--- src/rtl/inv_broadcast_queue_pkg.sv ---
// Shared types and defaults for the instruction invalidation broadcast queue.
// Coalescing of repeated requests is enabled by defining INV_QUEUE_COALESCE_EN.
package cva5_types;
    localparam int INV_ADDR_W = 30;
    localparam int INV_QUEUE_DEPTH_DEFAULT = 4;
    localparam int INV_QUEUE_SINKS_DEFAULT = 2;

    typedef logic [INV_ADDR_W-1:0] inv_addr_t;

    // Pointers carry one extra wrap bit so full and empty can be told apart.
    function automatic int inv_ptr_width(input int depth);
        return $clog2(depth) + 1;
    endfunction
endpackage

--- src/rtl/inv_broadcast_queue_ack_tracker.sv ---
// Per-sink acceptance tracking for the head entry of the invalidation queue.
// Raises retire once every sink has taken the head, and then clears the mask for the next entry.
module inv_ack_tracker #(
    parameter int NUM_SINKS = 2
) (
    input  logic                 clk,
    input  logic                 rst,
    input  logic                 active_i,
    input  logic [NUM_SINKS-1:0] sink_ready_i,
    output logic [NUM_SINKS-1:0] sink_valid_o,
    output logic                 retire_o
);
    localparam int NS = NUM_SINKS;
    typedef logic [NS-1:0] sink_mask_t;

    sink_mask_t ack_q;
    sink_mask_t ack_d;
    sink_mask_t handshake;

    // A sink that has already taken the head sees valid low until the next entry arrives.
    always_comb begin
        sink_valid_o = active_i ? ~ack_q : '0;
        handshake    = sink_valid_o & sink_ready_i;
        retire_o     = active_i & (&(ack_q | handshake));
        ack_d        = retire_o ? '0 : (ack_q | handshake);
    end

    always_ff @(posedge clk or posedge rst) begin
        if (rst) begin
            ack_q <= '0;
        end else begin
            ack_q <= ack_d;
        end
    end
endmodule

--- src/rtl/inv_broadcast_queue.sv ---
// Queued fan-out of instruction invalidations from one source to NUM_SINKS consumers.
// Defining INV_QUEUE_COALESCE_EN merges a request matching the newest not-yet-broadcast entry.
module inv_broadcast_queue
    import cva5_types::*;
#(
    parameter int DEPTH     = INV_QUEUE_DEPTH_DEFAULT,
    parameter int NUM_SINKS = INV_QUEUE_SINKS_DEFAULT,
    parameter int ADDR_W    = INV_ADDR_W
) (
    input  logic                 clk,
    input  logic                 rst,
    input  logic [ADDR_W-1:0]    src_inv_addr,
    input  logic                 src_inv_valid,
    output logic                 src_inv_ready,
    output logic                 inv_completed,
    output logic                 inv_outstanding,
    output logic                 coalesced,
    output logic [ADDR_W-1:0]    sink_inv_addr,
    output logic [NUM_SINKS-1:0] sink_inv_valid,
    input  logic [NUM_SINKS-1:0] sink_inv_ready,
    input  logic [NUM_SINKS-1:0] sink_inv_outstanding
);
    localparam int PTR_W = inv_ptr_width(DEPTH);
    localparam int IDX_W = PTR_W - 1;
    localparam int NS    = NUM_SINKS;

    typedef logic [PTR_W-1:0] ptr_t;
    typedef logic [NS-1:0]    sink_mask_t;

    logic [ADDR_W-1:0] mem_q [DEPTH];
    ptr_t              wr_ptr_q, wr_ptr_d;
    ptr_t              rd_ptr_q, rd_ptr_d;
    logic              completed_q;
    logic              empty, full, write_en, retire, hit;
    sink_mask_t        sink_valid;

    assign empty = (wr_ptr_q == rd_ptr_q);
    assign full  = (wr_ptr_q[IDX_W] != rd_ptr_q[IDX_W]) &&
                   (wr_ptr_q[IDX_W-1:0] == rd_ptr_q[IDX_W-1:0]);

    inv_ack_tracker #(
        .NUM_SINKS(NUM_SINKS)
    ) u_ack_tracker (
        .clk         (clk),
        .rst         (rst),
        .active_i    (!empty),
        .sink_ready_i(sink_inv_ready),
        .sink_valid_o(sink_valid),
        .retire_o    (retire)
    );

`ifdef INV_QUEUE_COALESCE_EN
    ptr_t last_ptr;
    logic last_is_head;
    logic head_untouched;
    logic coalesced_q;

    // The newest entry may absorb a repeat only while no sink has started taking it.
    always_comb begin
        last_ptr       = wr_ptr_q - ptr_t'(1);
        last_is_head   = (last_ptr == rd_ptr_q);
        head_untouched = (&sink_valid) & !(|(sink_valid & sink_inv_ready));
        hit            = src_inv_valid & !empty &
                         (mem_q[last_ptr[IDX_W-1:0]] == src_inv_addr) &
                         (!last_is_head | head_untouched);
    end

    always_ff @(posedge clk or posedge rst) begin
        if (rst) begin
            coalesced_q <= 1'b0;
        end else begin
            coalesced_q <= hit;
        end
    end

    assign coalesced = coalesced_q;
`else
    assign hit       = 1'b0;
    assign coalesced = 1'b0;
`endif

    // Readiness depends only on registered occupancy, so a same-cycle retire never frees a slot early.
    always_comb begin
        src_inv_ready = !full | hit;
        write_en      = src_inv_valid & !full & !hit;
        wr_ptr_d      = wr_ptr_q + ptr_t'(write_en);
        rd_ptr_d      = rd_ptr_q + ptr_t'(retire);
    end

    always_ff @(posedge clk or posedge rst) begin
        if (rst) begin
            wr_ptr_q    <= '0;
            rd_ptr_q    <= '0;
            completed_q <= 1'b0;
        end else begin
            wr_ptr_q    <= wr_ptr_d;
            rd_ptr_q    <= rd_ptr_d;
            completed_q <= retire;
        end
    end

    always_ff @(posedge clk) begin
        if (write_en) begin
            mem_q[wr_ptr_q[IDX_W-1:0]] <= src_inv_addr;
        end
    end

    assign sink_inv_addr   = mem_q[rd_ptr_q[IDX_W-1:0]];
    assign sink_inv_valid  = sink_valid;
    assign inv_completed   = completed_q;
    assign inv_outstanding = !empty | (|sink_inv_outstanding);
endmodule

--- config.mk ---
export PLATFORM = asap7
export DESIGN_NAME = inv_broadcast_queue
export DESIGN_NICKNAME = d
export VERILOG_FILES = /design/src/rtl/inv_broadcast_queue_pkg.sv /design/src/rtl/inv_broadcast_queue_ack_tracker.sv /design/src/rtl/inv_broadcast_queue.sv
export SDC_FILE = /design/constraint.sdc
export NUM_CORES = 1
export LEC_CHECK = 0
export ABC_AREA = 1
export BUFFER_PORTS_ARGS = -buffer_cell BUFx4_ASAP7_75t_R
export CAP_MARGIN = 5
export CORE_ASPECT_RATIO = 1.25
export CORE_UTILIZATION = 25
export CORNER = TC
export CTS_CLUSTER_DIAMETER = 20
export CTS_CLUSTER_SIZE = 25
export DETAILED_ROUTE_END_ITERATION = 10
export GPL_TIMING_DRIVEN = 0
export MAX_ROUTING_LAYER = M5
export PLACE_DENSITY_LB_ADDON = 0.2
export SETUP_SLACK_MARGIN = 50.0
export SLEW_MARGIN = 10
export SYNTH_ARGS = -nofsm -noshare
export SYNTH_HDL_FRONTEND = slang
export SYNTH_SLANG_ARGS = --single-unit
export TNS_END_PERCENT = 1
--- constraint.sdc ---
# times in ps, capacitances in fF
create_clock -name clk -period 590 [get_ports clk]
set_clock_uncertainty 10 [all_clocks]
set_input_delay 147.5 -clock clk [delete_from_list [all_inputs] [get_ports clk]]
set_output_delay 147.5 -clock clk [all_outputs]
set_load 2 [all_outputs]
==> impl_results.md, run 1 <==
* Logic gate share of total power at 50.1%
* Antenna Violating Nets Remaining at 0
* Die boundary width at 18.86 um
* Total track usage at 8.163%
* IO Pins at 73
* Top-area cell type share of the netlist area at 39.40%
* CTS tree: built
* FP Rows at 77
* Placed Cells at 888
* Final setup fails at 0
* Main combinational cell family by area after synthesis: compound AO/OA/AOI/OAI gates
* Critical path's top delay family: buffers and inverters
* Initial core utilization at 25.44%
* Crit path required time at 433 ps
* Worst-Skew Late Latency at 85 ps
* CTS H-tree lvls at 4
* Vias in the first global route at 5693
* Max stage delay on crit path at 58 ps
* Share of cells above drive strength 1 at 22.58%
* Ys async rst share at 6.977%
* PortBufs at 71
* Clk buf depth at 2
* Die Ht at 23.07 um
* GPL Wtd Cong at 0.5587
* Dpl hpwl at 1.521 mm
* # fillers at 1680
* Postcts setup bufs at 0
* First-pass iteration count of the detailed router at 4
* Core ar. at 349.1 um^2
* Gr ovfl total at 0
* Buf/Inv on CP at 4
* Synth Cell Area at 88.82 um^2
* TNS Setup at 0 ps
* Clock transition at path regs at 15 ps
* Final Hold Violating Endpoints at 0
* Synth Instances at 655
* Crit Path Class: register to primary output
* Worst EP arrival at 338 ps
* Fmax at 2020 MHz
* Pin count of the biggest net entering global routing at 17
* Detailed-route wire length per cell at 2.382 um
* Final Cycle Share at 83.92%
* Top cells by area, synth: DFFHQNx1 (39%), AO21x1 (18%), OAI21x1 (16%)
* Post-synthesis adder-cell area fraction at 0%
* Post-layout minimum cycle time at 495.1 ps
* Outcome: completed
* Root buffer cell: BUFx4
* Startpoint class of the critical path: register
* Leak pwr at 90.55 nW
* Initial DRC count at 77
* Syn-to-layout area delta at 20.78%
* Pins Over Slew Limit at 0
* Simple-gate share of the synthesized area at 11.62%
* Ant diodes at 0
* Most common cell in the netlist: AO21x1
* Power Dens Cells at 17110 mW/mm^2
* Seq/Total Area, Yosys at 43.24%
* Hold-fix buffers at CTS at 0
* Cell Int Power at 0.001162 W
* #FFs+latches synth at 129
* Sequential group share of total power at 32.1%
* Clock sink count at 129
* Top_reg_cell synth: DFFHQNx1
* Net Sw Frac at 36.70%
* Crit Path Max Fanout at 10
* Post-synthesis cell type count at 29
* Max cap viols at 0
* CP cell instances: BUFx6f, INVx1, BUFx2, AO21x1, AO21x1, NAND2x1, BUFx4
* Peak VDD IR at 3.323 mV
* Hold Slack at 40.52 ps
* Slew Limit Headroom at 73.91%
* Total Wirelength at 2.191 mm
* NumNets Final at 790
* Vias per inst at 6.484
* Die area at 435.2 um^2
* Clock Power Share at 17.8%
* Compound-cell area share of the yosys netlist at 34.32%
* First-pass GRT wire length at 3.283 mm
* RSZ-0062 raised after global routing: no
* Slowest CP cell: DFFASRHQNx1
* Syn_area_per_cell at 0.1356 um^2
* Synth area leader: DFFHQNx1
* Worst hold path type: register to register
* Worst-Margin Slew at 83.50 ps
* TritonCTS Buffers at 17
* Residual DRC at 0
* Post-CTS resize count at 0
* Post-route insts no fill at 920
* Routed vias at 5965
* Worst Setup End Kind: primary output
* YS warnings at 1
* XOR/XNOR Fraction of Synth Area at 1.838%
* CP most frequent cell: AO21x1
* Sw power at 0.0006737 W
* Post-synth top cells: AO21x1 (180), OAI21x1 (122), DFFHQNx1 (120), NAND2x1 (94), INVx1 (40)
## metal layers
metal | share of wire [%] | wire length, um | GRT usage [%]
M2 | 43 | 952 | 14.16
M3 | 50 | 1095 | 12.94
M4 | 4.0 | 88 | 1.495
M5 | 2.5 | 55 | 1.797
M6 | 0 | 0 | -
M7 | 0 | 0 | -
## path summary, 6_finish.rpt
| kind | from | end | slack, ps | cells past startpoint |
|---|---|---|---|---|
| max in group asynchronous | rst | rd_ptr_q[1] | 466 | 2 |
| min | mem_q[2][2] | mem_q[2][2] | 41 | 1 |
| min in group asynchronous | rst | wr_ptr_q[1] | 76 | 2 |
| max reg2reg | rd_ptr_q[2] | mem_q[0][15] | 278 | 9 |
| max | rd_ptr_q[0] | sink_inv_addr[21] | 95 | 7 |
| min reg2reg | mem_q[2][2] | mem_q[2][2] | 41 | 1 |
## logic make-up (layout without fill, tap and decap cells)
group | count (synthesis) | count (layout)
other | 2 | 10
DFF | 129 | 129
and+or+nand+nor | 112 | 112
buffers and inverters | 96 | 199
AOI/OAI and AO/OA | 306 | 306
xor gates and xnor gates | 10 | 10
## cell type report
type                    count  area [um^2]  area share [%]
clock inverters             6       0.5832          0.5436
plain buffers              55        6.080           5.667
inverters                  41        1.808           1.685
tie cells                  10       0.4374          0.4077
multi-input cells         428        42.44           39.56
flip-flops and latches    129        38.40           35.80
repair buffers             71        7.246           6.755
clock buffers              26        5.788           5.395
well taps                 154        4.491           4.186
## power groups by stage
stage	Sequential [W]	Combinational [W]	Clock, W
final	0.000588	0.000920	0.000327
after global routing	0.000596	0.000973	0.000341
after CTS	0.000589	0.000935	0.000333
after detailed placement	0.000599	0.000932	0
after global placement	0.000598	0.000930	0
after floorplan	0.000589	0.000705	0
## flip-flops by register name, indices dropped and copies added, names as in the netlist
register / flops
inv_completed: 1
mem_q: 120
rd_ptr_q: 3
u_ack_tracker.ack_q: 2
wr_ptr_q: 3
## per-stage QoR
| stage | power [W] | setup WS [ps] | cell area [um^2] | util [%] |
|---|---|---|---|---|
| final | 0.001836 | 94.87 | 107.3 | 30.73 |
| after global placement | 0.001528 | 182.1 | 100.9 | 28.90 |
| after detailed placement | 0.001531 | 183.0 | 100.9 | 28.90 |
| after CTS | 0.001857 | 89.42 | 107.3 | 30.73 |
| after global routing | 0.001910 | 77.14 | 107.3 | 30.73 |
| after floorplan | 0.001294 | 233.7 | 89.17 | - |
## cells in the final DEF, fill, tap and decap left out, drive strengths merged, types with 2 or more instances in the layout
cell	netlist	final
INV	41	47
OAI21	122	122
NAND3	3	3
DFFASRHQN	9	9
DFFHQN	120	120
BUF	55	152
NAND2	96	96
TIEHI	1	9
XNOR2	3	3
XOR2	7	7
AO21	180	180
NOR2	8	8
AND3	2	2
Note: power is estimated with default switching activity, not from simulation.
==> run 2: changes to the inputs <==
Settings changed: ABC_AREA 1 to 0.
Clock period 590 ps to 410 ps, I/O delays scaled along.
==> impl_results.md, run 2 <==
* Outcome: finished, violations left
* Failing checks: setup timing
* Synth Cell Area at 90.94 um^2
* Worst hold path type: input pin to asynchronous set/reset pin
* Worst Setup End Kind: primary output
* Worst-Skew Late Latency at 85 ps
* Final Hold Violating Endpoints at 0
* Worst R2R Path Depth at 9
* Clock transition at path regs at 15 ps
* IO Pins at 73
* Pin count of the biggest net entering global routing at 17
* Core ar. at 358.2 um^2
* Post-synthesis cell type count at 29
* Total chip power at 0.002716 W
* CTS tree: built
* Slew Limit Headroom at 75.76%
* Worst-Margin Slew at 77.57 ps
* GPL Wtd Cong at 0.5876
* Ant diodes at 0
* Top-area cell type share of the netlist area at 38.48%
* Die area at 444.5 um^2
* Final setup fails at 31
* Fmax at 2383 MHz
* Total Wirelength at 2.386 mm
* Die Ht at 23.32 um
* M4 routed wirelength at 106 um
* Antenna Violating Nets Remaining at 0
* R2R Path End: mem_q[2][26]
* Slowest CP cell: DFFASRHQNx1
* # fillers at 1734
* FP Rows at 78
* Initial DRC count at 104
* Post-layout minimum cycle time at 419.7 ps
* Post-synth top cells: OA21x2 (151), DFFHQNx1 (120), INVx1 (99), NAND2x1 (92), OR4x1 (61)
* Detailed-route wire length per cell at 2.415 um
* Crit Path Class: register to primary output
* PortBufs at 71
* Worst EP arrival at 307 ps
* Ys async rst share at 6.977%
* Residual DRC at 0
* Power Dens Cells at 24510 mW/mm^2
* Total track usage at 8.734%
* #FFs+latches synth at 129
* Vias in the first global route at 6157
* CP most frequent cell: BUFx12f
* RSZ-0062 raised after global routing: yes
* Share of cells above drive strength 1 at 44.35%
* Peak VDD IR at 5.719 mV
* Routed vias at 6470
* Clk buf depth at 2
* Initial core utilization at 25.38%
* Die boundary width at 19.06 um
* Gr ovfl total at 0
* Final Cycle Share at 102.4%
* Max cap viols at 0
* Top cells by area, synth: DFFHQNx1 (38%), OA21x2 (17%), NAND2x1 (8.9%)
* Post-route insts no fill at 988
* Final worst slack at -9.727 ps
* Wire length on M3 at 1.193 mm
* Synth Instances at 715
* TNS Setup at -145.7 ps
* NumNets Final at 856
* Area post-placement at 103.1 um^2
* YS warnings at 1
* Hold-fix buffers at CTS at 0
* Fin area at 110.8 um^2
* Root buffer cell: BUFx4
* First-pass GRT wire length at 3.530 mm
* CP cell instances: BUFx6f, BUFx12f, BUFx12f, OA211x2, AO21x1, BUFx4
* TritonCTS Buffers at 17
* Most common cell in the netlist: OA21x2
* Max stage delay on crit path at 61 ps
* Synth area leader: DFFHQNx1
* Seq/Total Area, Yosys at 42.23%
* Vias per inst at 6.549
* Syn_area_per_cell at 0.1272 um^2
* CTS H-tree lvls at 4
* Dpl hpwl at 1.629 mm
* Crit Path Max Fanout at 10
* Clock sink count at 129
* Crit path required time at 298 ps
* Commonest non-fill, non-tap cells in the layout: OA21x2 (151), DFFHQNx1 (120), INVx1 (98)
* Max reg flops at 120
* Most common cell after layout, fill and taps aside: OA21x2
* Top_reg_cell synth: DFFHQNx1
* Hold Slack at 30.34 ps
* Syn-to-layout area delta at 21.85%
* Placed Cells at 950
* M2 WL at 1.019 mm
* First-pass iteration count of the detailed router at 4
* Leak pwr at 93.94 nW
* R2R Setup Slk at 64 ps
* Pins Over Slew Limit at 0
* R2r startpoint: rd_ptr_q[1]
* Startpoint class of the critical path: register
-- run 2: per-layer routing --
metal,part of all wire [%],track usage [%],up-vias
M4,4.4,1.804,57
M7,0,-,-
M2,43,14.59,3585
M1,-,-,2596
M3,50,14.07,232
M5,2.8,2.048,0
M6,0,-,0
-- run 2: cell type report --
class / count / area, um^2 / share of cell area (%)
plain buffers: 63 / 7.173 / 6.474
clock buffers: 30 / 4.884 / 4.408
clock inverters: 2 / 0.1750 / 0.1579
inverters: 99 / 4.345 / 3.921
multi-input cells: 422 / 42.56 / 38.41
flip-flops and latches: 129 / 38.40 / 34.66
well taps: 156 / 4.549 / 4.105
tie cells: 10 / 0.4374 / 0.3947
repair buffers: 77 / 8.281 / 7.474
-- run 2: worst max-delay path: cells and delay by family, from the launching register on --
kind / cells / cell delay (ps)
AOI/OAI and AO/OA: 2 / 56
buffers and inverters: 4 / 99
DFF: 1 / 61
-- run 2: cell families (layout without fill, tap and decap cells) --
group / after synthesis / in the layout / synth area share [%]
AOI/OAI and AO/OA: 216 / 216 / 24.58
and+or+nand+nor: 197 / 197 / 20.46
buffers and inverters: 162 / 271 / 11.01
DFF: 129 / 129 / 42.23
xor gates and xnor gates: 9 / 9 / 1.619
other: 2 / 10 / 0.09620
-- run 2: worst max-delay path by stage --
stage | start | to | slack [ps] | cells past startpoint
final | rd_ptr_q[0] | sink_inv_addr[18] | -10 | 6
after global routing | rd_ptr_q[0] | sink_inv_addr[18] | -24 | 6
after CTS | rd_ptr_q[0] | sink_inv_addr[26] | -15 | 6
after detailed placement | rd_ptr_q[0] | sink_inv_addr[21] | 32 | 7
after global placement | rd_ptr_q[0] | sink_inv_addr[21] | 35 | 7
after floorplan | rd_ptr_q[0] | sink_inv_addr[21] | 82 | 6
-- run 2: power breakdown --
part / internal [W] / total, W / switching (W)
Clock: 0.000235 / 0.000385 / 0.000150
Combinational: 0.000806 / 0.00151 / 0.000703
Sequential: 0.000725 / 0.000822 / 0.0000977
Total: 0.00177 / 0.00272 / 0.000951
-- run 2: repair_timing --
| item | CTS | global route |
|---|---|---|
| setup buffers | 5 | 0 |
| resized for setup | 71 | 6 |
| gates cloned | 1 | 0 |
| endpoints found under the setup margin | 34 | 34 |
| pin swaps | 4 | 0 |
-- run 2: through the flow --
step	setup slack (ps)	utilization, %
3_3_place_gp	35.32	28.77
4_1_cts	-14.68	30.90
2_1_floorplan	82.10	-
5_1_grt	-23.82	30.93
6_report	-9.727	30.93
3_5_place_dp	32.15	28.77
==> run 3: changes to the inputs <==
Settings changed: PLACE_DENSITY set to 0.54, PLACE_DENSITY_LB_ADDON 0.2 to unset.
==> impl_results.md, run 3 (same netlist as run 2, synthesis figures left out) <==
* Leak pwr at 95.73 nW
* Clk buf depth at 2
* Slew Limit Headroom at 75.53%
* Die boundary width at 19.06 um
* CTS H-tree lvls at 4
* Logic gate share of total power at 55.0%
* DP Worst Slack at 38.14 ps
* Peak VDD IR at 6.151 mV
* Max reg flops at 120
* Sw power at 0.0009673 W
* Most common cell after layout, fill and taps aside: OA21x2
* Final Hold Violating Endpoints at 0
* Wire length on M3 at 1.177 mm
* Clock Power Share at 15.1%
* Final setup fails at 31
* Worst Setup End Kind: primary output
* IO Pins at 73
* Share of cells above drive strength 1 at 44.50%
* Hold-fix buffers at CTS at 0
* Max cap viols at 0
* # fillers at 1728
* Final worst slack at -10.13 ps
* Gr ovfl total at 0
* Fmax at 2380 MHz
* Die area at 444.5 um^2
* Antenna Violating Nets Remaining at 0
* Multi-input gate area at 42.49 um^2
* CTS tree: built
* Total track usage at 8.416%
* Placed Cells at 950
* Pins Over Slew Limit at 0
* Root buffer cell: BUFx4
* Total chip power at 0.002754 W
* Syn-to-layout area delta at 23.33%
* Crit Path Class: register to primary output
* Net Sw Frac at 35.12%
* Most used routing layer: M2
* Outcome: finished, violations left
* Clock sink count at 129
* M4 global-route usage at 1.619%
* Ant diodes at 0
* Worst R2R Path Depth at 9
* Sequential group share of total power at 29.8%
* Initial core utilization at 25.38%
* Die Ht at 23.32 um
* Final Cycle Share at 102.5%
* Worst-Margin Slew at 78.31 ps
* TritonCTS Buffers at 17
* Worst-Skew Late Latency at 86 ps
* Total Wirelength at 2.349 mm
* Worst hold path type: input pin to asynchronous set/reset pin
* Cell Int Power at 0.001787 W
* Commonest non-fill, non-tap cells in the layout: OA21x2 (151), DFFHQNx1 (120), INVx1 (99)
* Pin count of the biggest net entering global routing at 17
* Initial DRC count at 87
* M2 WL at 961 um
* Core ar. at 358.2 um^2
* Clock transition at path regs at 17 ps
* NumNets Final at 860
* Crit Path Max Fanout at 8
* First-pass iteration count of the detailed router at 4
* FP Rows at 78
* Crit path required time at 298 ps
* PortBufs at 71
* Dpl hpwl at 1.579 mm
* RSZ-0062 raised after global routing: yes
* M2 Use GR at 14.18%
* Seq. cell area at 38.40 um^2
* Power Dens Cells at 24560 mW/mm^2
* M4 routed wirelength at 138 um
* GR Util M3 at 13.57%
* Routed vias at 6552
* Detailed-route wire length per cell at 2.368 um
* Startpoint class of the critical path: register
* Vias in the first global route at 6170
* Residual DRC at 0
* First-pass GRT wire length at 3.462 mm
* Worst EP arrival at 308 ps
* Vias per inst at 6.605
* Post-layout minimum cycle time at 420.1 ps
* GPL Wtd Cong at 0.5937
* Post-route insts no fill at 992
* Failing checks: setup timing
## run 3: cell type report
class | count | area share, %
clock buffers | 20 | 3.965
plain buffers | 63 | 6.305
inverters | 99 | 3.861
flip-flops and latches | 129 | 34.24
multi-input cells | 422 | 37.88
clock inverters | 12 | 1.352
tie cells | 10 | 0.3900
well taps | 156 | 4.056
repair buffers | 81 | 7.943
## run 3: final timing paths
path | start | slack (ps) | end
worst max-delay path | rd_ptr_q[0] | -10 | sink_inv_addr[10]
worst min-delay path | rst | 29 | rd_ptr_q[0]
worst max register to register | rd_ptr_q[0] | 68 | mem_q[2][19]
worst min register to register | u_ack_tracker.ack_q[0] | 53 | u_ack_tracker.ack_q[0]
max in group asynchronous | rst | 334 | inv_completed
min in group clk | src_inv_addr[25] | 41 | mem_q[0][25]
## run 3: repair_timing
action / in CTS / in global routing
cloned: 1 / 3
gates resized for setup: 46 / 25
pin swaps: 4 / 3
endpoints found under the setup margin: 34 / 34
endpoints found under the hold margin: 0 / 0
setup buffers: 4 / 2
## run 3: stage by stage
step	TNS, ps	area (um^2)	util [%]	hold WS, ps
after global routing	-560.7	112.1	31.31	27.14
final	-188.5	112.1	31.31	29.11
after CTS	-290.3	111.0	30.97	28.39
after detailed placement	0	103.1	28.77	55.87
after global placement	0	103.1	28.77	56.68
after floorplan	0	91.29	-	49.34
## run 3: power groups by stage
stage | Combinational, W | Clock (W) | Sequential [W]
4_1_cts | 0.00149 | 0.000421 | 0.000822
3_5_place_dp | 0.00141 | 0 | 0.000838
2_1_floorplan | 0.00109 | 0 | 0.000828
3_3_place_gp | 0.00141 | 0 | 0.000837
5_1_grt | 0.00159 | 0.000433 | 0.000832
6_report | 0.00152 | 0.000417 | 0.000821
## run 3: worst max-delay path, cell delays in order (launching register included)
cell and delay [ps]:
DFFASRHQNx1 60, BUFx6f 29, BUFx12f 25, BUFx6f 22, OA211x2 31, AO21x1 23
BUFx4 27
## run 3: metal layers
metal / part of all wire [%] / vias up
M5: 3.1 / 0
M2: 41 / 3598
M6: 0 / 0
M4: 5.9 / 58
M1: - / 2603
M3: 50 / 293
M7: 0 / -
